File: config.mk
export PLATFORM = asap7
export DESIGN_NAME = his_readout_fsm_flat
export DESIGN_NICKNAME = d
export VERILOG_FILES = /design/src/rtl/his_readout_fsm_if.sv /design/src/rtl/his_readout_fsm.sv /design/src/flat_wrapper.sv
export SDC_FILE = /design/constraint.sdc
export NUM_CORES = 1
export LEC_CHECK = 0
export ABC_AREA = 1
export BUFFER_PORTS_ARGS = -buffer_cell BUFx2_ASAP7_75t_R
export CAP_MARGIN = 15
export CORE_ASPECT_RATIO = 1.5
export CORE_MARGIN = 1
export CORE_UTILIZATION = 40
export CORNER = WC
export CTS_BUF_LIST = BUFx8_ASAP7_75t_R
export DETAILED_ROUTE_END_ITERATION = 16
export PLACE_DENSITY = 0.67
export SLEW_MARGIN = 25
export SYNTH_ARGS = -nofsm -noshare
export SYNTH_HDL_FRONTEND = slang
export SYNTH_SLANG_ARGS = --single-unit
File: constraint.sdc
# times in ps, capacitances in fF
create_clock -name clk -period 965 [get_ports clk]
set_input_delay 96.5 -clock clk [delete_from_list [all_inputs] [get_ports clk]]
set_output_delay 96.5 -clock clk [all_outputs]
set_load 0.5 [all_outputs]
File: src/rtl/his_readout_fsm_if.sv
// ----------------------------------------------------------------------------
// his_readout_fsm_if
//   Valid/ready stream carrying histogram bin counts from the readout FSM to
//   the downstream data-formatting logic.
//
//   out_valid  master->slave  beat valid
//   out_ready  slave->master  beat accepted when high together with out_valid
//   out_data   master->slave  bin count
//   out_pixel  master->slave  pixel index
//   out_bin    master->slave  bin index within the pixel (upper bits 0)
//   out_last   master->slave  last bin of the current pixel
//   out_eof    master->slave  last bin of the last pixel
// ----------------------------------------------------------------------------
interface his_readout_fsm_if #(
    parameter int CNT_W  = 8,
    parameter int ADDR_W = 12
);
    logic              out_valid;
    logic              out_ready;
    logic [CNT_W-1:0]  out_data;
    logic [7:0]        out_pixel;
    logic [ADDR_W-1:0] out_bin;
    logic              out_last;
    logic              out_eof;

    modport master (
        output out_valid, out_data, out_pixel, out_bin, out_last, out_eof,
        input  out_ready
    );

    modport slave (
        input  out_valid, out_data, out_pixel, out_bin, out_last, out_eof,
        output out_ready
    );
endinterface

File: src/rtl/his_readout_fsm.sv
// ----------------------------------------------------------------------------
// his_readout_fsm
//   Reader side of the histogram RAM. On a completed acquisition it walks the
//   frozen bank pixel by pixel, bin by bin, streams every bin count out on a
//   valid/ready stream and clears each bin once it has been accepted, leaving
//   the bank zeroed for the next bank swap.
//
//   Optional feature macro: HIS_PEAK_DETECT_EN adds a per-pixel peak reporter
//   (peak_valid / peak_bin / peak_count).
//
// Ports
//   clk        in   system clock, rising edge
//   res        in   asynchronous reset, active-low
//   start      in   1-cycle pulse: acquisition complete
//   his_num    in   bank just completed, latched on an accepted start
//   rd_en      out  RAM read strobe (data returns one cycle later)
//   rd_bank    out  bank select for read and clear
//   rd_addr    out  read address = pixel*BIN_NUM_PER_HIS + bin
//   rd_data    in   RAM read data
//   clr_en     out  RAM write strobe, writes 0 to clr_addr
//   clr_addr   out  address being cleared
//   out_if     ---  outgoing bin-count stream (master side)
//   busy       out  high from accepted start until the DONE cycle
//   done       out  1-cycle pulse after the final handshake
//   overrun    out  sticky: start seen while a readout was in progress
//   peak_*     out  (HIS_PEAK_DETECT_EN only) per-pixel maximum, pulsed with
//                   the out_last handshake; ties keep the lowest bin
// ----------------------------------------------------------------------------
module his_readout_fsm #(
    parameter int BIN_NUM_PER_HIS = 16,
    parameter int PIXEL_NUM       = 200,
    parameter int CNT_W           = 8,
    parameter int ADDR_W          = 12
) (
    input  logic              clk,
    input  logic              res,
    input  logic              start,
    input  logic              his_num,
    output logic              rd_en,
    output logic              rd_bank,
    output logic [ADDR_W-1:0] rd_addr,
    input  logic [CNT_W-1:0]  rd_data,
    output logic              clr_en,
    output logic [ADDR_W-1:0] clr_addr,
    his_readout_fsm_if.master out_if,
    output logic              busy,
    output logic              done,
`ifdef HIS_PEAK_DETECT_EN
    output logic              peak_valid,
    output logic [ADDR_W-1:0] peak_bin,
    output logic [CNT_W-1:0]  peak_count,
`endif
    output logic              overrun
);
    localparam int BIN_W = $clog2(BIN_NUM_PER_HIS);

    typedef enum logic [2:0] {
        S_IDLE,
        S_RD,
        S_CAP,
        S_SEND,
        S_DONE
    } state_t;

    state_t            state_q, state_d;
    logic              bank_q;
    logic [7:0]        pixel_q;
    logic [BIN_W-1:0]  bin_q;
    logic [CNT_W-1:0]  data_q;
    logic              overrun_q;
    logic              out_valid;
    logic              last_bin;
    logic              last_pixel;
    logic              handshake;
    logic [ADDR_W-1:0] cur_addr;

    assign last_bin   = (bin_q == BIN_W'(BIN_NUM_PER_HIS - 1));
    assign last_pixel = (pixel_q == 8'(PIXEL_NUM - 1));
    assign handshake  = out_valid && out_if.out_ready;
    assign cur_addr   = ADDR_W'(pixel_q) * ADDR_W'(BIN_NUM_PER_HIS) + ADDR_W'(bin_q);

    // NOTE: sequential state uses non-blocking assignments so every register
    // samples the pre-edge values of the others, independent of block order.
    always_ff @(posedge clk or negedge res) begin
        if (!res) state_q <= S_IDLE;
        else      state_q <= state_d;
    end

    // NOTE: every signal driven here gets a default first; a path that left
    // one unassigned would infer a latch.
    always_comb begin
        state_d   = state_q;
        rd_en     = 1'b0;
        clr_en    = 1'b0;
        busy      = 1'b0;
        done      = 1'b0;
        out_valid = 1'b0;
        unique case (state_q)
            S_IDLE: if (start) state_d = S_RD;
            S_RD: begin
                rd_en   = 1'b1;
                busy    = 1'b1;
                state_d = S_CAP;
            end
            S_CAP: begin
                busy    = 1'b1;
                state_d = S_SEND;
            end
            S_SEND: begin
                busy      = 1'b1;
                out_valid = 1'b1;
                // The bin is cleared in the very cycle it is accepted, so a
                // stalled beat never loses its count in RAM.
                if (out_if.out_ready) begin
                    clr_en  = 1'b1;
                    state_d = (last_bin && last_pixel) ? S_DONE : S_RD;
                end
            end
            S_DONE: begin
                done    = 1'b1;
                state_d = S_IDLE;
            end
            default: state_d = S_IDLE;
        endcase
    end

    // Counters and payload only move on an accepted start, in CAP, or on a
    // handshake, which keeps the stream payload stable while stalled.
    always_ff @(posedge clk or negedge res) begin
        if (!res) begin
            bank_q    <= 1'b0;
            pixel_q   <= '0;
            bin_q     <= '0;
            data_q    <= '0;
            overrun_q <= 1'b0;
        end else begin
            unique case (state_q)
                S_IDLE: begin
                    if (start) begin
                        bank_q    <= his_num;
                        pixel_q   <= '0;
                        bin_q     <= '0;
                        overrun_q <= 1'b0;
                    end
                end
                S_CAP: data_q <= rd_data;
                S_SEND: begin
                    if (out_if.out_ready && !(last_bin && last_pixel)) begin
                        if (last_bin) begin
                            bin_q   <= '0;
                            pixel_q <= pixel_q + 8'd1;
                        end else begin
                            bin_q <= bin_q + BIN_W'(1);
                        end
                    end
                end
                default: ;
            endcase
            if (start && state_q != S_IDLE) overrun_q <= 1'b1;
        end
    end

    assign rd_bank  = bank_q;
    assign rd_addr  = cur_addr;
    assign clr_addr = cur_addr;
    assign overrun  = overrun_q;

    assign out_if.out_valid = out_valid;
    assign out_if.out_data  = data_q;
    assign out_if.out_pixel = pixel_q;
    assign out_if.out_bin   = ADDR_W'(bin_q);
    // Sideband flags are qualified with valid so they read 0 between beats.
    assign out_if.out_last  = out_valid && last_bin;
    assign out_if.out_eof   = out_valid && last_bin && last_pixel;

`ifdef HIS_PEAK_DETECT_EN
    logic [BIN_W-1:0] trk_bin_q;
    logic [CNT_W-1:0] trk_cnt_q;
    logic             take_cur;
    logic [BIN_W-1:0] pk_bin;
    logic [CNT_W-1:0] pk_cnt;

    // Bin 0 always seeds the tracker; later bins replace it only when
    // strictly larger, so ties keep the lowest bin.
    assign take_cur = (bin_q == '0) || (data_q > trk_cnt_q);
    assign pk_bin   = take_cur ? bin_q  : trk_bin_q;
    assign pk_cnt   = take_cur ? data_q : trk_cnt_q;

    always_ff @(posedge clk or negedge res) begin
        if (!res) begin
            trk_bin_q <= '0;
            trk_cnt_q <= '0;
        end else if (handshake) begin
            trk_bin_q <= last_bin ? '0 : pk_bin;
            trk_cnt_q <= last_bin ? '0 : pk_cnt;
        end
    end

    assign peak_valid = handshake && last_bin;
    assign peak_bin   = peak_valid ? ADDR_W'(pk_bin) : '0;
    assign peak_count = peak_valid ? pk_cnt : '0;
`endif
endmodule
File: src/flat_wrapper.sv
// flat-port wrapper written by rule: the top's interface ports become plain ports
module his_readout_fsm_flat 
#(
    parameter int BIN_NUM_PER_HIS = 16,
    parameter int PIXEL_NUM       = 200,
    parameter int CNT_W           = 8,
    parameter int ADDR_W          = 12
)
  (clk, res, start, his_num, rd_en, rd_bank, rd_addr, rd_data, clr_en, clr_addr, busy, done, overrun, out_if_out_valid, out_if_out_data, out_if_out_pixel, out_if_out_bin, out_if_out_last, out_if_out_eof, out_if_out_ready);
  his_readout_fsm_if #(.CNT_W(CNT_W), .ADDR_W(ADDR_W)) out_if_i ();
  input  logic clk;
  input  logic res;
  input  logic start;
  input  logic his_num;
  output logic rd_en;
  output logic rd_bank;
  output logic [ADDR_W-1:0] rd_addr;
  input  logic [CNT_W-1:0] rd_data;
  output logic clr_en;
  output logic [ADDR_W-1:0] clr_addr;
  output logic busy;
  output logic done;
  output logic overrun;
  output wire logic [$bits(out_if_i.out_valid)-1:0] out_if_out_valid;
  output wire logic [$bits(out_if_i.out_data)-1:0] out_if_out_data;
  output wire logic [$bits(out_if_i.out_pixel)-1:0] out_if_out_pixel;
  output wire logic [$bits(out_if_i.out_bin)-1:0] out_if_out_bin;
  output wire logic [$bits(out_if_i.out_last)-1:0] out_if_out_last;
  output wire logic [$bits(out_if_i.out_eof)-1:0] out_if_out_eof;
  input wire logic [$bits(out_if_i.out_ready)-1:0] out_if_out_ready;
  assign out_if_out_valid = out_if_i.out_valid;
  assign out_if_out_data = out_if_i.out_data;
  assign out_if_out_pixel = out_if_i.out_pixel;
  assign out_if_out_bin = out_if_i.out_bin;
  assign out_if_out_last = out_if_i.out_last;
  assign out_if_out_eof = out_if_i.out_eof;
  assign out_if_i.out_ready = out_if_out_ready;
  his_readout_fsm #(.BIN_NUM_PER_HIS(BIN_NUM_PER_HIS), .PIXEL_NUM(PIXEL_NUM), .CNT_W(CNT_W), .ADDR_W(ADDR_W)) u_core (.clk(clk), .res(res), .start(start), .his_num(his_num), .rd_en(rd_en), .rd_bank(rd_bank), .rd_addr(rd_addr), .rd_data(rd_data), .clr_en(clr_en), .clr_addr(clr_addr), .out_if(out_if_i), .busy(busy), .done(done), .overrun(overrun));
endmodule
# ---- Yosys cells after proc, flatten, opt, wreduce, memory -nomap -nowiden
# Index checks and enable logic that the tools add are counted.
dict set report word_totals {
  regBits 25
  in_bits 13
  wordCells 57
}
dict set report classes {
  addsub 3
  eq_ne 10
  mux 21
  reduce_logical 17
}
# operator count
set op_table {}
lappend op_table {{$mux 8} 3}
lappend op_table {{$pmux 8 s2} 1}
lappend op_table {{$add 12x4->12} 1}
lappend op_table {{$mux 4} 3}
lappend op_table {{$pmux 3 s4} 1}
lappend op_table {{$mux 1} 9}
lappend op_table {{$mux 3} 3}
lappend op_table {{$add 8x1->8 const B} 1}
lappend op_table {{$eq 8x8->1 const B} 1}
lappend op_table {{$pmux 4 s2} 1}
lappend op_table {{$eq 3x2->1 const B} 2}
lappend op_table {{$reduce_and 2->1} 3}
lappend op_table {{$reduce_bool 2->1} 3}
lappend op_table {{$logic_and 1x1->1} 5}
lappend op_table {{$add 4x1->4 const B} 1}
lappend op_table {{$eq 4x4->1 const B} 1}
lappend op_table {{$ne 2x1->1 const B} 2}
lappend op_table {{$ne 2x2->1 const B} 2}
lappend op_table {{$reduce_and 4->1} 1}
lappend op_table {{$eq 3x1->1 const B} 1}
lappend op_table {{$eq 3x3->1 const B} 1}
lappend op_table {{$logic_not 3->1} 1}
lappend op_table {{$reduce_and 3->1} 1}
lappend op_table {{$reduce_bool 3->1} 1}
lappend op_table {{other kinds (2)} 2}

# ---- Logic depth before layout (Yosys ltp)
# Gate-level depths: netlist (run 1).
dict set report logic_depth {
  depth_word 6
  depth_mapped 9
  mapped_depth_nobuf 8
}

# ---- Worst setup path before layout (run 1)
# Ideal clock, no wire load.
dict set report synth_path {
  path_type {register to register}
  startpoint {reg u_core.state_q[0]}
  endpoint {reg u_core.pixel_q[1] (netlist: u_core.out_if.out_pixel[1])}
  arrival_time_ps 375.9
  required_ps 926.2
  setup_slack_ps 550.3
  path_stages_with_launch 9
  path_buffers 1
  synth_period_minus_slack_ps 414.7
  path_cell_list {DFFASRHQNx1 > INVx2 > NAND2x2 > NOR3x1 > NOR3x2 > NAND2x2 > BUFx12f > OAI21x1 > OAI21x1}
}
dict set report synth_between {
  elab_chain_len 3
}
# element line_no
set synth_rtl {}
lappend synth_rtl {{from (decl)} his_readout_fsm.sv:65} ;# state_t state_q, state_d;
lappend synth_rtl {{from (signal assigned)} his_readout_fsm.sv:86} ;# else state_q <= state_d;
lappend synth_rtl {{$eq 3x2->1 / $logic_not 3->1 (equally long branches)} his_readout_fsm.sv:137} ;# unique case (state_q)
lappend synth_rtl {{$ne 2x1->1 (no line) (tied with other cells)} n/a}
lappend synth_rtl {{$reduce_and 4->1 (no line)} n/a}
lappend synth_rtl {{to (signal assigned)} his_readout_fsm.sv:151} ;# pixel_q <= pixel_q + 8'd1;
lappend synth_rtl {{to (decl)} his_readout_fsm.sv:67} ;# logic [7:0] pixel_q;
# Parallel ways exist; a longest one is shown, timed or not.
# A chain may end at the register's enable or synchronous reset.

# ---- Final worst setup path (run 1)
dict set report layout_path {
  startpoint {reg u_core.state_q[2]}
  endpoint {out out_if_out_last}
}
dict set report layout_between {
  elab_chain_len 3
}
# element line_no
set layout_rtl {}
lappend layout_rtl {{$eq 3x2->1} his_readout_fsm.sv:98} ;# unique case (state_q)
lappend layout_rtl {{$mux 1} his_readout_fsm.sv:98}
lappend layout_rtl {{$logic_and 1x1->1} his_readout_fsm.sv:173} ;# assign out_if.out_last = out_valid && last_bin;
lappend layout_rtl {{to (decl)} flat_wrapper.sv:28} ;# output wire logic [$bits(out_if_i.out_last)-1:0] out_if_out_last;
# Every way passes these cells.

==> run_results.csv, run 1 <==
group,metric,value,unit
status,status,"completed",
synthesis,yosys.area_share.simple,29.4,%
timing,period_needed,506,ps
pwr,p_sw,0.0527,mW
layout,syn2layout_area_growth,23.1,%
layout,diodes,0,
drt,dr_total_vias,1688,
synthesis,synth.top_cell.area_share,36.7,%
timing,finalSetupViolCount,0,
pwr,intPower,0.0653,mW
synthesis,seq_area_frac_synth,36.7,%
clock_tree,root_buffer,"BUFx8",
layout,nFillCells,387,
clock_tree,cts_buffer_depth,2,
timing,finClkSkew,3.86,ps
pwr,p_sw_share,44.5,%
timing,rsz0062_at_grt,"false",
grt,grt_overflow_total,0,
grt,grt_max_degree,26,
timing,finalMaxSlewViolations,0,
pwr,pwr-share-clk,13.4,%
synthesis,synth_compound_area_share,15.2,%
run,drv_cap,0,
floorplanning,fp.dieH,11.8,µm
clock_tree,holdBufCountCts,0,
placement,gp_congestion,0.521,
synthesis,synth-xor-area-share,1.86,%
synthesis,post-synth-top-count-cell,"BUFx2",
floorplanning,core,63.5,µm²
pwr,fin_total_pwr,0.118,mW
placement,place.detailed.hpwl,373,µm
timing,fmax,1970,MHz
clock_tree,clock_latency,66,ps
placement,numPortBuffers,65,
synthesis,ys_warn_count,1,
pwr,p_seq_share,31.0,%
synthesis,synthFlopType,"DFFASRHQNx1",
grt,grt_pass1_wl,760,µm
setup_path,worstPathRequired,869,ps
floorplanning,die_area,101,µm²
synthesis,ys_top_cells_by_area,"DFFASRHQNx1, OAI21x1, BUFx2",
clock_tree,cts_setup_buffers,0,
timing,tightest_slew,222,ps
setup_path,cp-start-kind,"flip-flop",
synthesis,synth_cells,199,
setup_path,critPathMaxFanout,14,
grt,grt_usage,5.67,%
clock_tree,cts_made_buffers,3,
drt,via_per_inst,5.02,
synthesis,ys_types,26,
setup_path,criticalPathCategory,"reg -> out",
drt,dr.pass1.iters,2,
synthesis,synth_comb_area_leader,"simple AND/OR/NAND/NOR gates",
synthesis,yosysTopAreaCell,"DFFASRHQNx1",
layout,fin_util,50.1,%
drt,wire_per_inst,1.36,µm
synthesis,yosys.area_share.adder,0,%
timing,finalCritPeriodShare,52.5,%
floorplanning,initial_core_util,40.7,%
layout,final_cells,336,
layout,final_nets,278,
pwr,ir_drop,1.18,mV
synthesis,mappedNetlistArea,25.9,µm²
timing,slew-limit-headroom,30.7,%
clock_tree,htree_levels,1,
synthesis,async_reset_ff_share,100,%
setup_path,cp_data_arrival_time,410,ps
floorplanning,pin_count,74,
synthesis,synth_area_per_cell,0.130,µm²
worst_hold_path,worstHoldPathType,"in -> async",
clock_tree,cts_tree,"built",
timing,hold_viol,0,
drt,ant_nets,0,
setup_path,worstSetupEndpointType,"primary output",
drt,drc,0,
pwr,p_leak,348,nW
layout,drive_gt1_share,38.6,%
clock_tree,cts.sinks,25,
pwr,power_density,3720,nW/µm²
drt,first_iter_violations,19,
synthesis,synth_commonest_cells,"BUFx2, DFFASRHQNx1, INVx1",
timing,fin_tns_setup,0,ps
synthesis,ys_ff_latch,25,
clock_tree,cts-resized-gates,0,
clock_tree,path_clk_slew,26,ps
grt,grt_pass1_vias,1687,
drt,totalWireLength,456,µm
floorplanning,num_rows,36,
pwr,combPwrFrac,55.6,%
floorplanning,die_w,8.56,µm
placement,place_inst,332,
[placed cells by master, fill, tap and decap left out, types with 2 or more instances in the layout]
cell type     n
NAND3x2       2
INVx2         6
BUFx8         3
AND2x2        6
NOR3x2        2
BUFx2        65
AOI21x1       2
AO21x1       12
AND3x1        4
TIELOx1       8
TIEHIx1      25
NAND2x2       5
NAND2x1      17
XOR2x2        3
NOR3x1        3
OA21x2        2
NOR2x1       15
INVx1        25
DFFASRHQNx1  25
NOR2x2        7
OAI21x1      21
OR3x1         3
[logic make-up (layout without fill, tap and decap cells)]
group / Yosys count / in the layout
other: 2 / 33
AOI/OAI and AO/OA: 37 / 37
xor gates and xnor gates: 3 / 3
DFF: 25 / 25
buffers and inverters: 66 / 100
and+or+nand+nor: 66 / 66
[final timing paths]
path / from / end / slack, ps / cells past startpoint
max: u_core.state_q[2]$_DFFE_PN0P_ / out_if_out_last / 459 / 5
max reg2reg: u_core.state_q[2]$_DFFE_PN0P_ / u_core.out_if.out_pixel[1]$_DFFE_PN0P_ / 506 / 7
max in group asynchronous: res / u_core.out_if.out_pixel[3]$_DFFE_PN0P_ / 869 / 1
min reg2reg: u_core.rd_bank$_DFFE_PN0P_ / u_core.rd_bank$_DFFE_PN0P_ / 102 / 2
min in group clk: rd_data[4] / u_core.out_if.out_data[4]$_DFFE_PN0P_ / 61 / 2
min: res / u_core.overrun$_DFFE_PN0P_ / 57 / 1
[cell type report]
class / instances / area [µm²] / share of cell area [%]
clock buffers: 3 / 0.525 / 1.65
clock inverters: 1 / 0.0437 / 0.137
inverters: 31 / 1.49 / 4.67
multi-input cells: 106 / 12.0 / 37.7
flip-flops and latches: 25 / 9.48 / 29.8
well taps: 72 / 2.10 / 6.60
tie cells: 33 / 1.44 / 4.54
repair buffers: 65 / 4.74 / 14.9
[power groups by stage]
stage	logic [mW]	registers, mW	clock network (mW)
2_1_floorplan	0.0575	0.0365	0
3_3_place_gp	0.0664	0.0371	0
3_5_place_dp	0.0667	0.0372	0
4_1_cts	0.0669	0.0367	0.0163
5_1_grt	0.0702	0.0373	0.0170
6_report	0.0658	0.0367	0.0159
[worst max-delay path, stage by stage (launching register included)]
cell and delay [ps]:
DFFASRHQNx1 130, INVx2 43, NOR3x2 64, NAND2x1 56, INVx1 20, BUFx2 31
[metrics by stage]
step,setup WS (ps),hold WS [ps],area (µm²)
3_3_place_gp,508,102,31.3
2_1_floorplan,550,68.3,27.2
4_1_cts,454,59.5,31.8
3_5_place_dp,501,103,31.3
5_1_grt,440,59.1,31.8
6_report,459,57.2,31.8
[registers in the layout, summed over array words and instances, names as in the netlist]
register,flops
u_core.state_q,3
u_core.rd_bank,1
u_core.bin_q,4
u_core.overrun,1
u_core.out_if.out_data,8
u_core.out_if.out_pixel,8
[routing by layer]
layer	routed length (µm)	GRT usage [%]
M7	0	0
M6	0	0
M5	31	2.55
M4	37	1.98
M3	208	11.3
M2	178	12.0
Note: power is estimated with default switching activity, not from simulation.
==> run 2: changes to the inputs <==
--- a/config.mk
+++ b/config.mk
@@ -14,7 +14,7 @@
 export CORNER = WC
 export CTS_BUF_LIST = BUFx8_ASAP7_75t_R
 export DETAILED_ROUTE_END_ITERATION = 16
-export PLACE_DENSITY = 0.67
+export PLACE_DENSITY = 0.7
 export SLEW_MARGIN = 25
 export SYNTH_ARGS = -nofsm -noshare
 export SYNTH_HDL_FRONTEND = slang
==> constraint.sdc (replaced) <==
# times in ps, capacitances in fF
create_clock -name clk -period 450 [get_ports clk]
set_input_delay 45 -clock clk [delete_from_list [all_inputs] [get_ports clk]]
set_output_delay 45 -clock clk [all_outputs]
set_load 0.5 [all_outputs]
==> run 2 against run 1 <==
  * Utilization increased by 1.4 points
  * Sequential power increased by 110%
  * Sequential share of layout area decreased by 0.84 points
  * Worst setup slack got worse by 440 ps
  * Worst hold slack got worse by 52 ps
==> run_results.csv, run 2 (synthesis gave the netlist of run 1 again) <==
group,metric,value,unit
drt,via_per_inst,5.12,
floorplanning,initial_core_util,40.7,%
pwr,p_sw,0.117,mW
pwr,ir_drop,2.40,mV
drt,wire_per_inst,1.35,µm
grt,grt_overflow_total,0,
floorplanning,fp.dieH,11.8,µm
floorplanning,die_area,101,µm²
timing,fin_tns_setup,0,ps
clock_tree,cts-resized-gates,0,
clock_tree,holdBufCountCts,0,
pwr,fin_total_pwr,0.264,mW
grt,grt_pass1_vias,1842,
timing,finalMaxSlewViolations,0,
setup_path,worstSetupEndpointType,"primary output",
setup_path,r2r_slack,24,ps
pwr,p_sw_share,44.1,%
layout,fin_util,51.6,%
setup_path,cpPeakStageDelay,115,ps
setup_path,cp-start-kind,"flip-flop",
drt,drc,0,
layout,final_cell_mix,"BUFx2, DFFASRHQNx1, TIEHIx1",
run,drv_cap,0,
grt,grt_usage,5.94,%
timing,finClkSkew,3.99,ps
status,status,"completed",
setup_path,crit_slowest_cell,"DFFASRHQNx1",
placement,place.detailed.hpwl,388,µm
setup_path,worstPathRequired,405,ps
clock_tree,clock_latency,66,ps
drt,ant_nets,0,
floorplanning,pin_count,74,
worst_hold_path,hold_depth,2,
setup_path,criticalPathCategory,"reg -> out",
layout,stdcell_area,32.7,µm²
clock_tree,htree_levels,1,
placement,numPortBuffers,65,
setup_path,path_cells,"NOR3x2 -> BUFx2 -> NAND2x1 -> INVx1 -> BUFx2",
drt,dr.pass1.iters,2,
setup_path,r2r_end,"u_core.out_if.out_pixel[1]$_DFFE_PN0P_",
floorplanning,core,63.5,µm²
timing,whs,5.47,ps
timing,hold_viol,0,
timing,finalCritPeriodShare,95.4,%
clock_tree,cts_buffer_depth,2,
pwr,p_seq_share,28.9,%
timing,timing.final.ws_setup,20.6,ps
layout,syn2layout_area_growth,26.7,%
setup_path,worstReg2RegStart,"u_core.state_q[0]$_DFFE_PN0P_",
grt,grt_pass1_wl,796,µm
setup_path,cp_data_arrival_time,384,ps
timing,rsz0062_at_grt,"false",
layout,nFillCells,375,
drt,totalWireLength,469,µm
layout,final_nets,289,
placement,pre_cts_ws,10.9,ps
placement,postPlaceCellArea,31.8,µm²
timing,period_needed,429,ps
layout,drive_gt1_share,41.5,%
worst_hold_path,worstHoldPathType,"in -> reg",
placement,place_inst,339,
floorplanning,num_rows,36,
worst_hold_path,hold-path-endpoint,"u_core.out_if.out_data[0]$_DFFE_PN0P_",
setup_path,critPathMaxFanout,7,
pwr,p_leak,365,nW
grt,grt_max_degree,26,
timing,tightest_slew,217,ps
clock_tree,cts.sinks,25,
layout,layout_commonest_cell,"BUFx2",
floorplanning,die_w,8.56,µm
clock_tree,cts_made_buffers,3,
layout,final_cells,347,
clock_tree,path_clk_slew,28,ps
setup_path,crit_top_cell,"BUFx2",
drt,first_iter_violations,14,
clock_tree,cts_tree,"built",
worst_hold_path,hold_start,"rd_data[0]",
clock_tree,root_buffer,"BUFx8",
pwr,pwr-share-clk,13.5,%
timing,fmax,2330,MHz
pwr,power_density,8070,nW/µm²
drt,dr_total_vias,1776,
pwr,intPower,0.147,mW
pwr,combPwrFrac,57.6,%
placement,gp_congestion,0.537,
setup_path,r2r_cells,8,
timing,slew-limit-headroom,32.0,%
layout,diodes,0,
timing,finalSetupViolCount,0,
run 2: changes by cell type in the layout (fill, tap and decap cells not counted), sizes merged:
cell	change
BUF	+11
run 2: final cells by class:
type	count	area, µm²	area share [%]
Tie cell	33	1.44	4.41
Sequential cell	25	9.48	28.9
Clock inverter	1	0.0875	0.267
Inverter	31	1.49	4.54
Tap cell	72	2.10	6.41
Multi-Input combinational cell	106	12.0	36.7
Timing Repair Buffer	76	5.61	17.1
Clock buffer	3	0.525	1.60
run 2: routing by layer:
metal / part of all wire, % / track usage, % / up-vias / wire length, µm
M7: 0 / 0 / - / 0
M6: 0 / 0 / 0 / 0
M5: 5.8 / 2.47 / 0 / 27
M4: 8.5 / 2.18 / 36 / 40
M3: 49 / 12.4 / 101 / 231
M2: 36 / 12.0 / 942 / 169
M1: - / - / 697 / -
run 2: power by group through the flow:
stage                     Combinational (mW)  Clock (mW)  Sequential, mW
after floorplan                        0.123           0          0.0783
after global placement                 0.144           0          0.0793
after detailed placement               0.145           0          0.0797
after CTS                              0.152      0.0365          0.0764
after global routing                   0.162      0.0377          0.0775
final                                  0.152      0.0357          0.0763
run 2: what timing repair did:
| item | 4_1_cts | 5_1_grt |
|---|---|---|
| endpoints found under the setup margin | 2 | 4 |
| setup buffers | 2 | 2 |
| pin swaps | 0 | 1 |
run 2: worst max path at each step:
stage / from / end / slack (ps)
6_report: u_core.state_q[1]$_DFFE_PN0P_ / out_if_out_last / 21
3_3_place_gp: u_core.state_q[0]$_DFFE_PN0P_ / u_core.out_if.out_pixel[1]$_DFFE_PN0P_ / 19
3_5_place_dp: u_core.state_q[0]$_DFFE_PN0P_ / u_core.out_if.out_pixel[1]$_DFFE_PN0P_ / 11
5_1_grt: u_core.state_q[0]$_DFFE_PN0P_ / u_core.out_if.out_pixel[1]$_DFFE_PN0P_ / 4
2_1_floorplan: u_core.state_q[0]$_DFFE_PN0P_ / u_core.out_if.out_pixel[1]$_DFFE_PN0P_ / 35
4_1_cts: u_core.state_q[0]$_DFFE_PN0P_ / u_core.out_if.out_pixel[1]$_DFFE_PN0P_ / 15
run 2: worst max-delay path: cells and delay by family, from the launching register on:
kind	cells	cell delay, ps
flops	1	115
buf+inv	3	107
simple gates	2	95
==> run 3: changes to the inputs <==
--- a/config.mk
+++ b/config.mk
@@ -10,11 +10,11 @@
 export CAP_MARGIN = 15
 export CORE_ASPECT_RATIO = 1.5
 export CORE_MARGIN = 1
-export CORE_UTILIZATION = 40
+export CORE_UTILIZATION = 52
 export CORNER = WC
 export CTS_BUF_LIST = BUFx8_ASAP7_75t_R
 export DETAILED_ROUTE_END_ITERATION = 16
-export PLACE_DENSITY = 0.7
+export PLACE_DENSITY = 0.83
 export SLEW_MARGIN = 25
 export SYNTH_ARGS = -nofsm -noshare
 export SYNTH_HDL_FRONTEND = slang
==> constraint.sdc (replaced) <==
# times in ps, capacitances in fF
create_clock -name clk -period 420 [get_ports clk]
set_input_delay 42 -clock clk [delete_from_list [all_inputs] [get_ports clk]]
set_output_delay 42 -clock clk [all_outputs]
set_load 0.5 [all_outputs]
==> run 3 against run 2 <==
  * Routed wire length up 6.4%
  * Combinational power grew 21%
  * Worst hold slack worse by 0.65 ps
  * Highest routed layer unchanged
  * Largest cell class unchanged
  * Critical path type unchanged
  * Utilization up 18 points
  * First-iteration DRC count is 50% higher
  * Via count is 5.3% higher
==> run_results.csv, run 3 (synthesis gave the netlist of run 1 again) <==
group,metric,value,unit
status,status,"completed",
floorplanning,num_rows,31,
placement,numPortBuffers,65,
drt,first_iter_violations,21,
timing,finalSetupViolCount,0,
setup_path,cp-start-kind,"flip-flop",
pwr,fin_total_pwr,0.300,mW
grt,grt_pass1_wl,805,µm
clock_tree,clock_latency,65,ps
placement,gp_congestion,0.504,
placement,postPlaceCellArea,32.2,µm²
clock_tree,root_buffer,"BUFx8",
clock_tree,cts_made_buffers,3,
timing,finalMaxSlewViolations,0,
layout,drive_gt1_share,43.5,%
timing,fmax,2470,MHz
timing,slew-limit-headroom,45.3,%
grt,grt_overflow_total,0,
placement,place.detailed.hpwl,403,µm
pwr,ir_drop,6.43,mV
floorplanning,die_w,7.76,µm
timing,finalCritPeriodShare,96.5,%
timing,finClkSkew,2.80,ps
clock_tree,cts_buffer_depth,2,
timing,tightest_slew,175,ps
timing,period_needed,405,ps
clock_tree,cts.sinks,25,
grt,grt_max_degree,26,
run,drv_cap,0,
floorplanning,fp.dieH,10.6,µm
layout,final_cells,347,
placement,place_inst,337,
setup_path,criticalPathCategory,"reg -> out",
floorplanning,core,47.9,µm²
drt,via_per_inst,5.39,
layout,layout_commonest_cell,"BUFx2",
setup_path,critPathMaxFanout,4,
drt,totalWireLength,499,µm
floorplanning,die_area,82.5,µm²
clock_tree,holdBufCountCts,0,
layout,final_nets,299,
timing,hold_viol,0,
floorplanning,pin_count,74,
clock_tree,htree_levels,1,
layout,syn2layout_area_growth,29.6,%
grt,grt_usage,7.60,%
pwr,power_density,8960,nW/µm²
drt,drc,0,
grt,grt_pass1_vias,1836,
setup_path,cp_data_arrival_time,363,ps
layout,stdcell_area,33.5,µm²
layout,fin_util,69.9,%
pwr,p_leak,388,nW
drt,wire_per_inst,1.44,µm
setup_path,worstPathRequired,378,ps
floorplanning,initial_core_util,54.0,%
drt,dr.pass1.iters,3,
layout,nFillCells,262,
timing,rsz0062_at_grt,"false",
clock_tree,cts_tree,"built",
drt,ant_nets,0,
worst_hold_path,worstHoldPathType,"in -> reg",
setup_path,worstSetupEndpointType,"primary output",
drt,dr_total_vias,1870,
clock_tree,path_clk_slew,26,ps
layout,final_cell_mix,"BUFx2, DFFASRHQNx1, TIEHIx1",
layout,diodes,0,
run 3: cell count changes in the layout (fill, tap and decap cells not counted), sizes merged:
cell   before  now
BUF        79   88
NAND2      22   23
run 3: stage by stage:
stage	TNS (ps)	worst slack [ps]	hold slack, ps
6_report	0	14.6	4.82
5_1_grt	0	0.184	3.60
4_1_cts	0	5.26	4.00
3_5_place_dp	-86.2	-11.3	78.8
3_3_place_gp	-1.02	-0.463	78.5
2_1_floorplan	0	5.27	13.8
run 3: report_power, final:
part | switching [mW] | leakage, nW | internal (mW)
registers | 0.0113 | 52.4 | 0.0674
clock network | 0.0180 | 11.3 | 0.0200
logic | 0.102 | 324 | 0.0810
run 3: what timing repair did:
item | in CTS | in global routing
cloned | 0 | 1
setup buffers | 2 | 3
setup endpoints to repair | 11 | 11
pin swaps | 0 | 2
gates resized for setup | 1 | 1
run 3: cell type report:
cell class                      instances  area (µm²)  share of cell area (%)
Clock buffer                            3       0.525                    1.57
Clock inverter                          1      0.0875                   0.261
Inverter                               31        1.49                    4.44
Multi-Input combinational cell        107        12.2                    36.3
Sequential cell                        25        9.48                    28.3
Tap cell                               62        1.81                    5.40
Tie cell                               33        1.44                    4.31
Timing Repair Buffer                   85        6.52                    19.5
run 3: worst paths after layout:
kind	from	end	slack, ps	depth (start not counted)
min in group asynchronous	res	u_core.out_if.out_data[5]$_DFFE_PN0P_	6	1
min	rd_data[6]	u_core.out_if.out_data[6]$_DFFE_PN0P_	5	2
min reg2reg	u_core.rd_bank$_DFFE_PN0P_	u_core.rd_bank$_DFFE_PN0P_	105	2
max	u_core.bin_q[1]$_DFFE_PN0P_	out_if_out_last	15	6
max reg2reg	u_core.state_q[0]$_DFFE_PN0P_	u_core.out_if.out_pixel[7]$_DFFE_PN0P_	25	8
max in group asynchronous	res	u_core.out_if.out_pixel[1]$_DFFE_PN0P_	379	1
run 3: per-layer routing:
metal	wire length (µm)	GRT usage [%]
M7	0	0
M3	258	16.0
M2	149	14.0
M6	0	0
M5	30	3.34
M4	60	3.78
run 3: critical path: stages (launching register included):
cell         delay [ps]
DFFASRHQNx1         111
NOR2x2               34
NAND2x2              32
NOR2x2               33
NAND2x1              37
INVx1                19
BUFx2                30
